**src/rtl/dark_soc_v.sv**
```systemverilog
// DarkRISCV board SoC shell: 8N1 UART that sends a boot banner, then echoes received bytes.
// Define UART_ECHO_EN to build in the receiver, the holding buffer and the echo path.
module dark_soc_v #(
  parameter int unsigned BOARD_CK = 100000000,
  parameter int unsigned BAUD     = 115200
) (
  input  logic XCLK,
  input  logic XRES,
  input  logic UART_RXD,
  output logic UART_TXD
);

  localparam int unsigned DIV     = BOARD_CK / BAUD;
  localparam int unsigned HALF    = DIV / 2;
  localparam int unsigned CW      = $clog2(DIV + 1);
  localparam int unsigned NBANNER = 9;

  typedef enum logic {S_BOOT, S_RUN} tx_state_e;

  function automatic logic [7:0] banner_byte(input logic [3:0] idx);
    case (idx)
      4'd0:    banner_byte = 8'h64;
      4'd1:    banner_byte = 8'h61;
      4'd2:    banner_byte = 8'h72;
      4'd3:    banner_byte = 8'h6B;
      4'd4:    banner_byte = 8'h73;
      4'd5:    banner_byte = 8'h6F;
      4'd6:    banner_byte = 8'h63;
      4'd7:    banner_byte = 8'h76;
      4'd8:    banner_byte = 8'h0A;
      default: banner_byte = 8'h00;
    endcase
  endfunction

  tx_state_e       state_q;
  logic [3:0]      ptr_q;
  logic [1:0]      boot_dly_q;
  logic            tx_busy_q;
  logic [8:0]      tx_shift_q;
  logic [3:0]      tx_bit_q;
  logic [CW-1:0]   tx_cnt_q;
  logic            txd_q;

  logic            hold_valid_c;
  logic [7:0]      hold_data_c;
  logic            frame_end_c;
  logic            tx_free_c;
  logic            banner_load_c;
  logic            echo_load_c;

  assign UART_TXD = txd_q;

  // Load decisions: a new frame may start on the same edge the previous stop bit ends.
  always_comb begin
    frame_end_c   = 1'b0;
    tx_free_c     = 1'b0;
    banner_load_c = 1'b0;
    echo_load_c   = 1'b0;
    frame_end_c   = tx_busy_q && (tx_cnt_q == CW'(DIV - 1)) && (tx_bit_q == 4'd9);
    tx_free_c     = !tx_busy_q || frame_end_c;
    banner_load_c = (state_q == S_BOOT) && (ptr_q != 4'(NBANNER)) && tx_free_c &&
                    (tx_busy_q || boot_dly_q[1]);
    echo_load_c   = (state_q == S_RUN) && hold_valid_c && tx_free_c;
  end

  // TX shifter and BOOT/RUN sequencing.
  always_ff @(posedge XCLK) begin
    if (XRES) begin
      state_q    <= S_BOOT;
      ptr_q      <= '0;
      boot_dly_q <= '0;
      tx_busy_q  <= 1'b0;
      tx_shift_q <= '1;
      tx_bit_q   <= '0;
      tx_cnt_q   <= '0;
      txd_q      <= 1'b1;
    end else begin
      boot_dly_q <= {boot_dly_q[0], 1'b1};
      if (banner_load_c || echo_load_c) begin
        txd_q      <= 1'b0;
        tx_shift_q <= {1'b1, (banner_load_c ? banner_byte(ptr_q) : hold_data_c)};
        tx_bit_q   <= '0;
        tx_cnt_q   <= '0;
        tx_busy_q  <= 1'b1;
        if (banner_load_c) begin
          ptr_q <= ptr_q + 4'd1;
        end
      end else if (frame_end_c) begin
        tx_busy_q <= 1'b0;
        tx_cnt_q  <= '0;
        txd_q     <= 1'b1;
        if (state_q == S_BOOT) begin
          state_q <= S_RUN;
        end
      end else if (tx_busy_q) begin
        if (tx_cnt_q == CW'(DIV - 1)) begin
          tx_cnt_q   <= '0;
          txd_q      <= tx_shift_q[0];
          tx_shift_q <= {1'b1, tx_shift_q[8:1]};
          tx_bit_q   <= tx_bit_q + 4'd1;
        end else begin
          tx_cnt_q <= tx_cnt_q + CW'(1);
        end
      end
    end
  end

`ifdef UART_ECHO_EN
  typedef enum logic [1:0] {R_IDLE, R_START, R_DATA, R_STOP} rx_state_e;

  rx_state_e       rx_state_q;
  logic            rx_meta_q;
  logic            rx_sync_q;
  logic            rx_prev_q;
  logic [CW-1:0]   rx_cnt_q;
  logic [2:0]      rx_bit_q;
  logic [7:0]      rx_shift_q;
  logic            hold_valid_q;
  logic [7:0]      hold_data_q;

  assign hold_valid_c = hold_valid_q;
  assign hold_data_c  = hold_data_q;

  // Receiver: start bit rechecked mid-bit, data and stop sampled at bit centres.
  always_ff @(posedge XCLK) begin
    if (XRES) begin
      rx_meta_q    <= 1'b1;
      rx_sync_q    <= 1'b1;
      rx_prev_q    <= 1'b1;
      rx_state_q   <= R_IDLE;
      rx_cnt_q     <= '0;
      rx_bit_q     <= '0;
      rx_shift_q   <= '0;
      hold_valid_q <= 1'b0;
      hold_data_q  <= '0;
    end else begin
      rx_meta_q <= UART_RXD;
      rx_sync_q <= rx_meta_q;
      rx_prev_q <= rx_sync_q;
      if (echo_load_c) begin
        hold_valid_q <= 1'b0;
      end
      case (rx_state_q)
        R_IDLE: begin
          rx_cnt_q <= '0;
          if (rx_prev_q && !rx_sync_q) begin
            rx_state_q <= R_START;
          end
        end
        R_START: begin
          if (rx_cnt_q == CW'(HALF - 1)) begin
            rx_cnt_q   <= '0;
            rx_bit_q   <= '0;
            rx_state_q <= rx_sync_q ? R_IDLE : R_DATA;
          end else begin
            rx_cnt_q <= rx_cnt_q + CW'(1);
          end
        end
        R_DATA: begin
          if (rx_cnt_q == CW'(DIV - 1)) begin
            rx_cnt_q   <= '0;
            rx_shift_q <= {rx_sync_q, rx_shift_q[7:1]};
            rx_bit_q   <= rx_bit_q + 3'd1;
            if (rx_bit_q == 3'd7) begin
              rx_state_q <= R_STOP;
            end
          end else begin
            rx_cnt_q <= rx_cnt_q + CW'(1);
          end
        end
        R_STOP: begin
          if (rx_cnt_q == CW'(DIV - 1)) begin
            rx_cnt_q   <= '0;
            rx_state_q <= R_IDLE;
            // A full buffer keeps its byte; a low stop bit discards the frame.
            if (rx_sync_q && !hold_valid_q) begin
              hold_data_q  <= rx_shift_q;
              hold_valid_q <= 1'b1;
            end
          end else begin
            rx_cnt_q <= rx_cnt_q + CW'(1);
          end
        end
        default: rx_state_q <= R_IDLE;
      endcase
    end
  end
`else
  logic unused_rxd;

  assign unused_rxd   = UART_RXD;
  assign hold_valid_c = 1'b0;
  assign hold_data_c  = 8'h00;
`endif

endmodule

```
**config.mk**
```make
export PLATFORM = asap7
export DESIGN_NAME = dark_soc_v
export DESIGN_NICKNAME = d
export VERILOG_FILES = /design/src/rtl/dark_soc_v.sv
export SDC_FILE = /design/constraint.sdc
export NUM_CORES = 1
export LEC_CHECK = 0
export BUFFER_PORTS_ARGS = -buffer_cell BUFx2_ASAP7_75t_R
export CAP_MARGIN = 20
export CELL_PAD_IN_SITES_DETAIL_PLACEMENT = 1
export CELL_PAD_IN_SITES_GLOBAL_PLACEMENT = 1
export CORE_MARGIN = 2
export CORE_UTILIZATION = 45
export CORNER = TC
export CTS_BUF_LIST = BUFx4_ASAP7_75t_R BUFx8_ASAP7_75t_R
export CTS_CLUSTER_DIAMETER = 25
export DETAILED_ROUTE_END_ITERATION = 6
export GPL_TIMING_DRIVEN = 0
export PLACE_DENSITY_LB_ADDON = 0.1
export SETUP_SLACK_MARGIN = 10.0
export SLEW_MARGIN = 20
export SYNTH_ARGS = -nofsm -noshare
export SYNTH_HDL_FRONTEND = slang
export SYNTH_SLANG_ARGS = --single-unit
```
**constraint.sdc**
```tcl
# times in ps, capacitances in fF
create_clock -name XCLK -period 370 [get_ports XCLK]
set_input_delay 111 -clock XCLK [delete_from_list [all_inputs] [get_ports XCLK]]
set_output_delay 111 -clock XCLK [all_outputs]
set_load 0.5 [all_outputs]
```
==> results.md, run 1 <==
* Worst-case clock buffer depth at 2
* Register area at 10.8 um^2
* Global-route wire length before repair at around 710 um
* Area growth syn-to-layout at 12.5%
* Leak Pwr at 24.7 nW
* Area of the multi-input gates at 12.6 um^2
* Final TNS setup at 0 ps
* Commonest non-fill, non-tap cell in the layout: DFFHQNx1
* Setup Skew at 3.31 ps
* H-tree depth at 2
* Total congestion overflow at 0
* CP required at slightly above 400 ps
* Max-capacitance violation count at 0
* Synthesized area per cell at between 0.1 and 0.15 um^2
* Post-CTS Hold Fix Bufs at 0
* YS warnings at 1
* RSZ-0062 raised after global routing: false
* IO Port Bufs at 2
* Max transition margin at 0.821
* Slew @ Worst Pin at 57.2 ps
* Peak supply drop at ~1.6 mV
* DRC viols at 0
* Clock sink count at 37
* Row cnt at 27
* Die H at 11.5 um
* Core Box Area at 53.9 um^2
* Slew Limit Fails at 0
* Fill cell count at approximately 380
* Setup violations, final at 0
* Hold Fails Final Rpt at 0
* Setup crit end kind: flip-flop
* Total Wirelength at 412 um
* Root Driver: BUFx4
* Via count at roughly 1600
* GPL Wtd Cong at around 0.55
* I/O pins at 4
* Die Area at 132 um^2
* Starting Density at 0.466
* Worst skew pair latency at around 55 ps
* CP arrival at between 300 and 400 ps
* Worst Path Max Fanout at 8
* Register area share after synthesis at 0.429
* Post-DR wirelength/cell at 1.57 um
* Fmax at roughly 2900 MHz
* Yosys cell types at 30
* Largest net degree at the start of global routing at 12
* Post-Syn Area at around 25 um^2
* GRT Total Usage at 0.0394
* Worst min path class: flip-flop to flip-flop
* Fin Hold WS at 46.5 ps
* DRT Pass-1 Iters at 4
* Final worst-path cycle share at 0.942
* Post-DR vias/cell at 6.18
* HPWL Detailed at 303 um
* Detail Route Antenna Nets at 0
* TritonCTS clock tree: built
* PwrDens at 8330 nW/um^2
* TritonCTS Buffers at 5
* Die X-Extent at roughly 11 um
* Post-Synthesis Cells at 192
* Setup CP Type: flip-flop to flip-flop
* Fin nets at 211
* Most frequent cells in the layout: 37 x DFFHQNx1, 26 x INVx1, 14 x AND2x2
* 1st-iter DRT viols at 60
* Syn Nets at 195
* Reg clk slew, reported paths at approximately 23 ps
* CP startpoint kind: flip-flop
* Yosys reg bits at 37
* Antenna diode count at 0
* Share of cells above drive strength 1 at 0.297
* Status: complete, no violations
* Total power at 0.236 mW
* Vias in the first global route at 1572
* Final Critical Period at 348 ps
## cell usage after synthesis
cell / instances / area share
INVx1: 26 / 0.045
AO221x1: 6 / 0.035
OA211x2: 3 / 0.014
NOR3x1: 2 / 0.013
AND4x1: 5 / 0.020
BUFx2: 2 / 0.0058
OR3x1: 11 / 0.038
NAND2x1: 11 / 0.038
AND2x2: 14 / 0.049
XNOR2x2: 3 / 0.019
AOI211x1: 1 / 0.0070
AO31x2: 1 / 0.0093
NAND2x2: 1 / 0.0058
INVx4: 1 / 0.0035
OA31x2: 1 / 0.0087
OR4x1: 8 / 0.032
OAI21x1: 5 / 0.023
AO21x1: 13 / 0.045
OR2x2: 6 / 0.021
DFFHQNx1: 37 / 0.43
AND3x1: 13 / 0.045
BUFx3: 1 / 0.0035
INVx2: 2 / 0.0046
AO21x2: 1 / 0.0041
OR5x1: 1 / 0.0046
OA21x2: 5 / 0.020
XOR2x2: 3 / 0.019
AOI22x1: 1 / 0.0058
BUFx6f: 1 / 0.0058
NOR2x1: 7 / 0.024
## through the flow
stage	instance area [um^2]	util	setup WS [ps]	instances
finish	28.3	0.524	21.5	263
global route	28.3	0.524	9.84	263
CTS	27.8	0.515	12.6	258
detailed placement	26.9	0.498	5.66	248
global placement	26.9	0.498	6.70	248
floorplan	25.1	-	25.6	192
## path summary, 6_finish.rpt
path / startpoint / end / slack [ps] / depth (start not counted)
min reg2reg: boot_dly_q[0] / boot_dly_q[1] / 46 / 1
max reg2reg: tx_busy_q / flip-flop / 22 / 10
max: tx_busy_q / flip-flop / 22 / 10
min: boot_dly_q[0] / boot_dly_q[1] / 46 / 1
## critical path: stages (launching register included)
cell and delay (ps):
DFFHQNx1 55, BUFx6f 24, OR3x1 33, OR4x1 51
OA31x2 36, OA21x2 26, OR3x1 31, BUFx6f 22
INVx3 10, AND4x1 29, AO21x2 17
## cell type report
cell class,instances,share of cell area
well taps,54,0.0557
repair buffers,9,0.0268
multi-input cells,122,0.447
clock inverters,2,0.00413
inverters,29,0.0480
clock buffers,6,0.0217
plain buffers,4,0.0155
flip-flops and latches,37,0.382
## routing by layer
layer  track usage  routed length, um
M7               0                  0
M6               0                  0
M5          0.0110                  6
M4          0.0146                 17
M3          0.0745                204
M2          0.0908                183
## where the power goes
part	internal, mW	total (mW)	leakage [nW]	switching [mW]
combinational	0.0173	0.0348	15.7	0.0174
clock	0.0306	0.0695	0.819	0.0389
sequential	0.128	0.131	8.18	0.00367
total	0.175	0.236	24.7	0.0601
## cells by family (layout without fill, tap and decap cells)
logic type                Yosys count  in the layout  synth area share
DFF                                37             37             0.429
AOI/OAI and AO/OA                  37             37             0.172
xor gates and xnor gates            6              6            0.0383
and+or+nand+nor                    79             79             0.292
buffers and inverters              33             50            0.0684
## what timing repair did
item                       4_1_cts  5_1_grt
setup endpoints to repair        1        5
gates resized for setup          0        2
setup buffers                    2        5
pin swaps                        3        2
Note: power is estimated with default switching activity, not from simulation.
==> run 2, diff against run 1 <==
ABC_AREA = 1   (was not set)
PLACE_DENSITY = 0.73   (was not set)
PLACE_DENSITY_LB_ADDON = not set   (was 0.1)
==> run 2 against run 1 <==
Power rose by 4.5%. Final area rose by 12%. Worst setup slack improved by 16 ps. Worst hold slack improved by 3.1 ps. Synthesized cell count rose by 14%. Sequential power barely moved. Sequential cell count did not move. Combinational power rose by 21%.
==> results.md, run 2 <==
* Post-synth top cells: 37 x DFFHQNx1, 36 x INVx1, 16 x NAND2x1 (was 37 x DFFHQNx1, 26 x INVx1, 14 x AND2x2)
* CP startpoint kind: flip-flop (unchanged)
* Synth area leader: DFFHQNx1 (unchanged)
* Post-synth top area share at 0.371 (was 0.429)
* Post-Layout Cell Count at 286 (was 263)
* Final worst-path cycle share at 0.898 (was 0.942)
* Placed Cells at 278 (was 248)
* GPL Wtd Cong at 0.534 (was 0.546)
* Area of the multi-input gates at 15.5 um^2 (was 12.6 um^2)
* CP required at 415 ps (was 413 ps)
* M3 WL post-DR at 192 um (was 204 um)
* Final TNS setup at 0 ps (unchanged)
* Commonest non-fill, non-tap cell in the layout: DFFHQNx1 (unchanged)
* Design area at 31.6 um^2 (was 28.3 um^2)
* Fin Hold WS at 49.5 ps (was 46.5 ps)
* Count leader, synth: DFFHQNx1 (unchanged)
* Yosys reg bits at 37 (unchanged)
* M2 wire length at 193 um (was 183 um)
* Register area at 10.8 um^2 (unchanged)
* Post-CTS Hold Fix Bufs at 0 (unchanged)
* Most frequent cells in the layout: 37 x DFFHQNx1, 36 x INVx1, 16 x NAND2x1 (was 37 x DFFHQNx1, 26 x INVx1, 14 x AND2x2)
* Register area share after synthesis at 0.371 (was 0.429)
* Max transition margin at 0.772 (was 0.821)
* Syn Nets at 222 (was 195)
* DRC viols at 0 (unchanged)
* Post-Synthesis Cells at 219 (was 192)
* YS warnings at 1 (unchanged)
* Reg clk slew, reported paths at 24 ps (was 23 ps)
* Max-capacitance violation count at 0 (unchanged)
* Crit-path slowest cell: DFFHQNx1 (unchanged)
* Leak Pwr at 25.8 nW (was 24.7 nW)
* Detail Route Antenna Nets at 0 (unchanged)
* Final Critical Period at 332 ps (was 348 ps)
* Antenna diode count at 0 (unchanged)
* Largest net degree at the start of global routing at 13 (was 12)
* HPWL Detailed at 321 um (was 303 um)
* Global-route wire length before repair at 736 um (was 709 um)
* Setup bufs post-CTS at 0 (was 2)
* RSZ-0062 raised after global routing: false (unchanged)
* Status: complete, no violations (unchanged)
* Post-DR wirelength/cell at 1.42 um (was 1.57 um)
* Fmax at 3010 MHz (was 2870 MHz)
* Setup violations, final at 0 (unchanged)
* Top_reg_cell synth: DFFHQNx1 (unchanged)
* Synth async-reset ratio at 0 (unchanged)
* Yosys cell types at 33 (was 30)
* DRT Pass-1 Iters at 2 (was 4)
* Die H at 12.0 um (was 11.5 um)
* Via count at 1652 (was 1625)
* Post-Syn Area at 29.1 um^2 (was 25.1 um^2)
* Die Area at 145 um^2 (was 132 um^2)
* Row cnt at 29 (was 27)
* Worst min path class: flip-flop to flip-flop (unchanged)
* H-tree depth at 2 (unchanged)
* Largest cells by area after synthesis: DFFHQNx1 37%, INVx1 5.4%, NAND2x1 4.8% (was DFFHQNx1 43%, AND2x2 4.9%, AND3x1 4.5%)
* Vias in the first global route at 1693 (was 1572)
* TritonCTS Buffers at 5 (unchanged)
* Starting Density at 0.468 (was 0.466)
* Core Box Area at 62.2 um^2 (was 53.9 um^2)
* Total Wirelength at 406 um (was 412 um)
* CP Cell Sequence: NOR3x2 > NAND3x2 > OAI21x1 > NAND2x2 > AND3x2 > AND2x2 > OA21x2 (was BUFx6f > OR3x1 > OR4x1 > OA31x2 > OA21x2 > OR3x1 > BUFx6f > INVx3 > AND4x1 > AO21x2)
* IO Port Bufs at 1 (was 2)
* Total congestion overflow at 0 (unchanged)
* Setup Skew at 3.72 ps (was 3.31 ps)
* Worst skew pair latency at 56 ps (was 55 ps)
* CP arrival at 377 ps (was 392 ps)
* Hold Fails Final Rpt at 0 (unchanged)
* Worst path max stage delay at 79 ps (was 55 ps)
* Post-CTS Resized at 0 (unchanged)
* 1st-iter DRT viols at 30 (was 60)
* Final core utilization at 0.509 (was 0.524)
* Worst-case clock buffer depth at 2 (unchanged)
* Setup crit end kind: flip-flop (unchanged)
* I/O pins at 4 (unchanged)
* GRT Total Usage at 0.0375 (was 0.0394)
* Peak supply drop at 1.60 mV (was 1.63 mV)
* Dpl cell area at 30.8 um^2 (was 26.9 um^2)
* DR WL M4 at 13 um (was 17 um)
* Slew @ Worst Pin at 72.9 ps (was 57.2 ps)
* Share of cells above drive strength 1 at 0.276 (was 0.297)
* Area growth syn-to-layout at 8.77% (was 12.5%)
* Die X-Extent at 12.0 um (was 11.5 um)
* Root Driver: BUFx4 (unchanged)
* PwrDens at 7780 nW/um^2 (was 8330 nW/um^2)
* TritonCTS clock tree: built (unchanged)
* Fill cell count at 425 (was 381)
* Clock sink count at 37 (unchanged)
* Worst Path Max Fanout at 9 (was 8)
* Fin nets at 230 (was 211)
* Post-DR vias/cell at 5.78 (was 6.18)
* Slew Limit Fails at 0 (unchanged)
* Synthesized area per cell at 0.133 um^2 (was 0.131 um^2)
* Setup CP Type: flip-flop to flip-flop (unchanged)
[run 2: path summary, 6_finish.rpt]
path                            depth (start not counted)          start       endpoint  slack (ps)
worst min register to register                          1  boot_dly_q[0]  boot_dly_q[1]          50
worst max register to register                          7    tx_cnt_q[0]    tx_cnt_q[8]          38
worst max-delay path                                    7    tx_cnt_q[0]    tx_cnt_q[8]          38
worst min-delay path                                    1  boot_dly_q[0]  boot_dly_q[1]          50
[run 2: worst max-delay path, delay by kind of cell, from the launching register on]
family	cells	cell delay, ps
AND/OR/NAND/NOR	5	183
flip-flops	1	79
AO/OA/AOI/OAI	2	55
[run 2: logic make-up (layout without fill, tap and decap cells)]
kind of cell | after synthesis | count (layout) | share of synthesized area
DFF | 37 | 37 | 0.371
xor gates and xnor gates | 5 | 5 | 0.0276
and+or+nand+nor | 81 | 81 | 0.327
AOI/OAI and AO/OA | 46 | 46 | 0.179
buffers and inverters | 50 | 59 | 0.0958
[run 2: where the power goes]
group | switching, mW | internal, mW
clock | 0.0421 | 0.0320
combinational | 0.0260 | 0.0159
sequential | 0.00312 | 0.127
total | 0.0712 | 0.175
[run 2: layer usage]
metal  part of all wire  track usage  vias up
M5                0.015       0.0108        0
M4                0.032       0.0124       10
M2                 0.48       0.0822      902
M7                    0            0        -
M3                 0.47       0.0757       23
M6                    0            0        0
M1                    -            -      717
[run 2: layout make-up]
class | instances | area share
plain buffers | 7 | 0.0235
clock buffers | 6 | 0.0194
clock inverters | 2 | 0.00553
inverters | 43 | 0.0645
multi-input cells | 132 | 0.490
flip-flops and latches | 37 | 0.341
well taps | 58 | 0.0535
repair buffers | 1 | 0.00231
[run 2: stage by stage]
stage                     power [mW]  worst slack, ps
after floorplan                0.173             63.1
after global placement         0.177             35.1
after detailed placement       0.177             37.1
after CTS                      0.248             36.2
after global routing           0.254             22.7
final                          0.246             37.9
==> run 3, diff against run 2 <==
CELL_PAD_IN_SITES_DETAIL_PLACEMENT = 2   (was 1)
CELL_PAD_IN_SITES_GLOBAL_PLACEMENT = 2   (was 1)
CORE_MARGIN = 1   (was 2)
CORE_UTILIZATION = 44   (was 45)
PLACE_DENSITY = 0.83   (was 0.73)
==> run 3 against run 2 <==
Sequential share of layout area rose by 0.079 points. Sequential power barely moved. First-iteration DRC count rose by 17%. Global-route usage rose by 3.0 points. Combinational power rose by 2%. Clock skew barely moved.
==> results.md, run 3 (synthesis gave the netlist of run 2 again) <==
* Worst min path class: flip-flop to flip-flop (unchanged)
* Design area at 31.6 um^2 (about the same)
* DRT Pass-1 Iters at 2 (unchanged)
* Status: complete, no violations (unchanged)
* Row cnt at 29 (unchanged)
* Setup bufs post-CTS at 0 (unchanged)
* Largest net degree at the start of global routing at 13 (unchanged)
* CP required at 415 ps (about the same)
* TritonCTS Buffers at 5 (unchanged)
* Via count at 1752 (was 1652)
* Most frequent cells in the layout: 37 x DFFHQNx1, 36 x INVx1, 16 x NAND2x1 (unchanged)
* Detail Route Antenna Nets at 0 (unchanged)
* CP arrival at 380 ps (was 377 ps)
* RSZ-0062 raised after global routing: false (unchanged)
* Starting Density at 0.458 (was 0.468)
* Fin nets at 230 (unchanged)
* Vias in the first global route at 1873 (was 1693)
* Final TNS setup at 0 ps (unchanged)
* GRT Total Usage at 0.0677 (was 0.0375)
* Slew @ Worst Pin at 73.1 ps (was 72.9 ps)
* Dpl cell area at 30.8 um^2 (unchanged)
* Post-DR wirelength/cell at 1.77 um (was 1.42 um)
* Worst skew pair latency at 56 ps (about the same)
* Setup violations, final at 0 (unchanged)
* Setup Skew at 3.73 ps (was 3.72 ps)
* Post-CTS Hold Fix Bufs at 0 (unchanged)
* Core Box Area at 63.4 um^2 (was 62.2 um^2)
* Fin Hold WS at 49.6 ps (was 49.5 ps)
* Root Driver: BUFx4 (unchanged)
* DRC viols at 0 (unchanged)
* Post-DR vias/cell at 6.13 (was 5.78)
* Max-capacitance violation count at 0 (unchanged)
* Worst path max stage delay at 80 ps (was 79 ps)
* CP startpoint kind: flip-flop (unchanged)
* Worst-case clock buffer depth at 2 (unchanged)
* Total congestion overflow at 0 (unchanged)
* TritonCTS clock tree: built (unchanged)
* Global-route wire length before repair at 865 um (was 736 um)
* Setup CP Type: flip-flop to flip-flop (unchanged)
* Die X-Extent at 10.1 um (was 12.0 um)
* GPL Wtd Cong at 0.530 (was 0.534)
* HPWL Detailed at 411 um (was 321 um)
* Crit-path slowest cell: DFFHQNx1 (unchanged)
* Max transition margin at 0.772 (about the same)
* Peak supply drop at 1.75 mV (was 1.60 mV)
* Area growth syn-to-layout at 8.52% (was 8.77%)
* Total power at 0.242 mW (was 0.246 mW)
* Commonest non-fill, non-tap cell in the layout: DFFHQNx1 (unchanged)
* CP Cell Sequence: NOR3x2 > NAND3x2 > OAI21x1 > NAND2x2 > AND3x2 > AND2x2 > OA21x2 (unchanged)
* Setup crit end kind: flip-flop (unchanged)
* Hold Path Cell Cnt at 1 (unchanged)
* Hold Fails Final Rpt at 0 (unchanged)
* Buf/Inv on CP at 0 (unchanged)
* Final worst-path cycle share at 0.905 (was 0.898)
* Die H at 10.1 um (was 12.0 um)
* Critical path depth in cells at 7 (unchanged)
* PwrDens at 7660 nW/um^2 (was 7780 nW/um^2)
* Antenna diode count at 0 (unchanged)
* Slew Limit Fails at 0 (unchanged)
* Share of cells above drive strength 1 at 0.276 (unchanged)
* Post-CTS Resized at 0 (unchanged)
* Clock sink count at 37 (unchanged)
* Fmax at 2990 MHz (was 3010 MHz)
* Register area at 10.8 um^2 (unchanged)
* Fill cell count at 411 (was 425)
* Reg2reg path depth at 7 (unchanged)
* Total Wirelength at 505 um (was 406 um)
* IO Port Bufs at 1 (unchanged)
* Area of the multi-input gates at 15.5 um^2 (unchanged)
* Die Area at 103 um^2 (was 145 um^2)
* 1st-iter DRT viols at 35 (was 30)
* Worst Path Max Fanout at 9 (unchanged)
* Final Critical Period at 335 ps (was 332 ps)
* Reg clk slew, reported paths at 24 ps (about the same)
* Critical path's top delay family: simple AND/OR/NAND/NOR gates (unchanged)
* Leak Pwr at 25.7 nW (was 25.8 nW)
* H-tree depth at 2 (unchanged)
* I/O pins at 4 (unchanged)
-- run 3: through the flow --
step           setup slack, ps   util  instances
2_1_floorplan             63.1      -        219
3_3_place_gp              39.2  0.486        278
3_5_place_dp              34.8  0.486        278
4_1_cts                   35.3  0.497        286
5_1_grt                   24.6  0.497        286
6_report                  35.1  0.497        286
-- run 3: worst paths after layout --
path                 startpoint       endpoint  slack (ps)
hold / removal    boot_dly_q[0]  boot_dly_q[1]          50
hold reg to reg   boot_dly_q[0]  boot_dly_q[1]          50
setup reg to reg    tx_cnt_q[0]    tx_cnt_q[8]          35
setup / recovery    tx_cnt_q[0]    tx_cnt_q[8]          35
-- run 3: worst register-to-register path, stage delays in order (launching register included) --
cell and delay (ps):
DFFHQNx1 80, NOR3x2 41, NAND3x2 36, OAI21x1 35, NAND2x2 39, AND3x2 47
AND2x2 25, OA21x2 21
-- run 3: metal layers --
layer	wire (um)	global-route usage	vias up
M7	0	0	-
M6	0	0	0
M5	6	0.0152	0
M4	14	0.0178	7
M3	296	0.158	26
M2	188	0.132	1002
M1	-	-	717
-- run 3: where the power goes --
part | switching [mW] | internal, mW
Sequential | 0.00316 | 0.127
Combinational | 0.0268 | 0.0159
Clock | 0.0416 | 0.0272
Total | 0.0716 | 0.170
-- run 3: final cells by class --
class | count | area share
clock inverter | 3 | 0.00647
buffer | 7 | 0.0236
sequential | 37 | 0.342
inverter | 43 | 0.0647
multi-input combinational | 132 | 0.491
clock buffer | 5 | 0.0162
tap | 58 | 0.0536
timing repair buffer | 1 | 0.00231
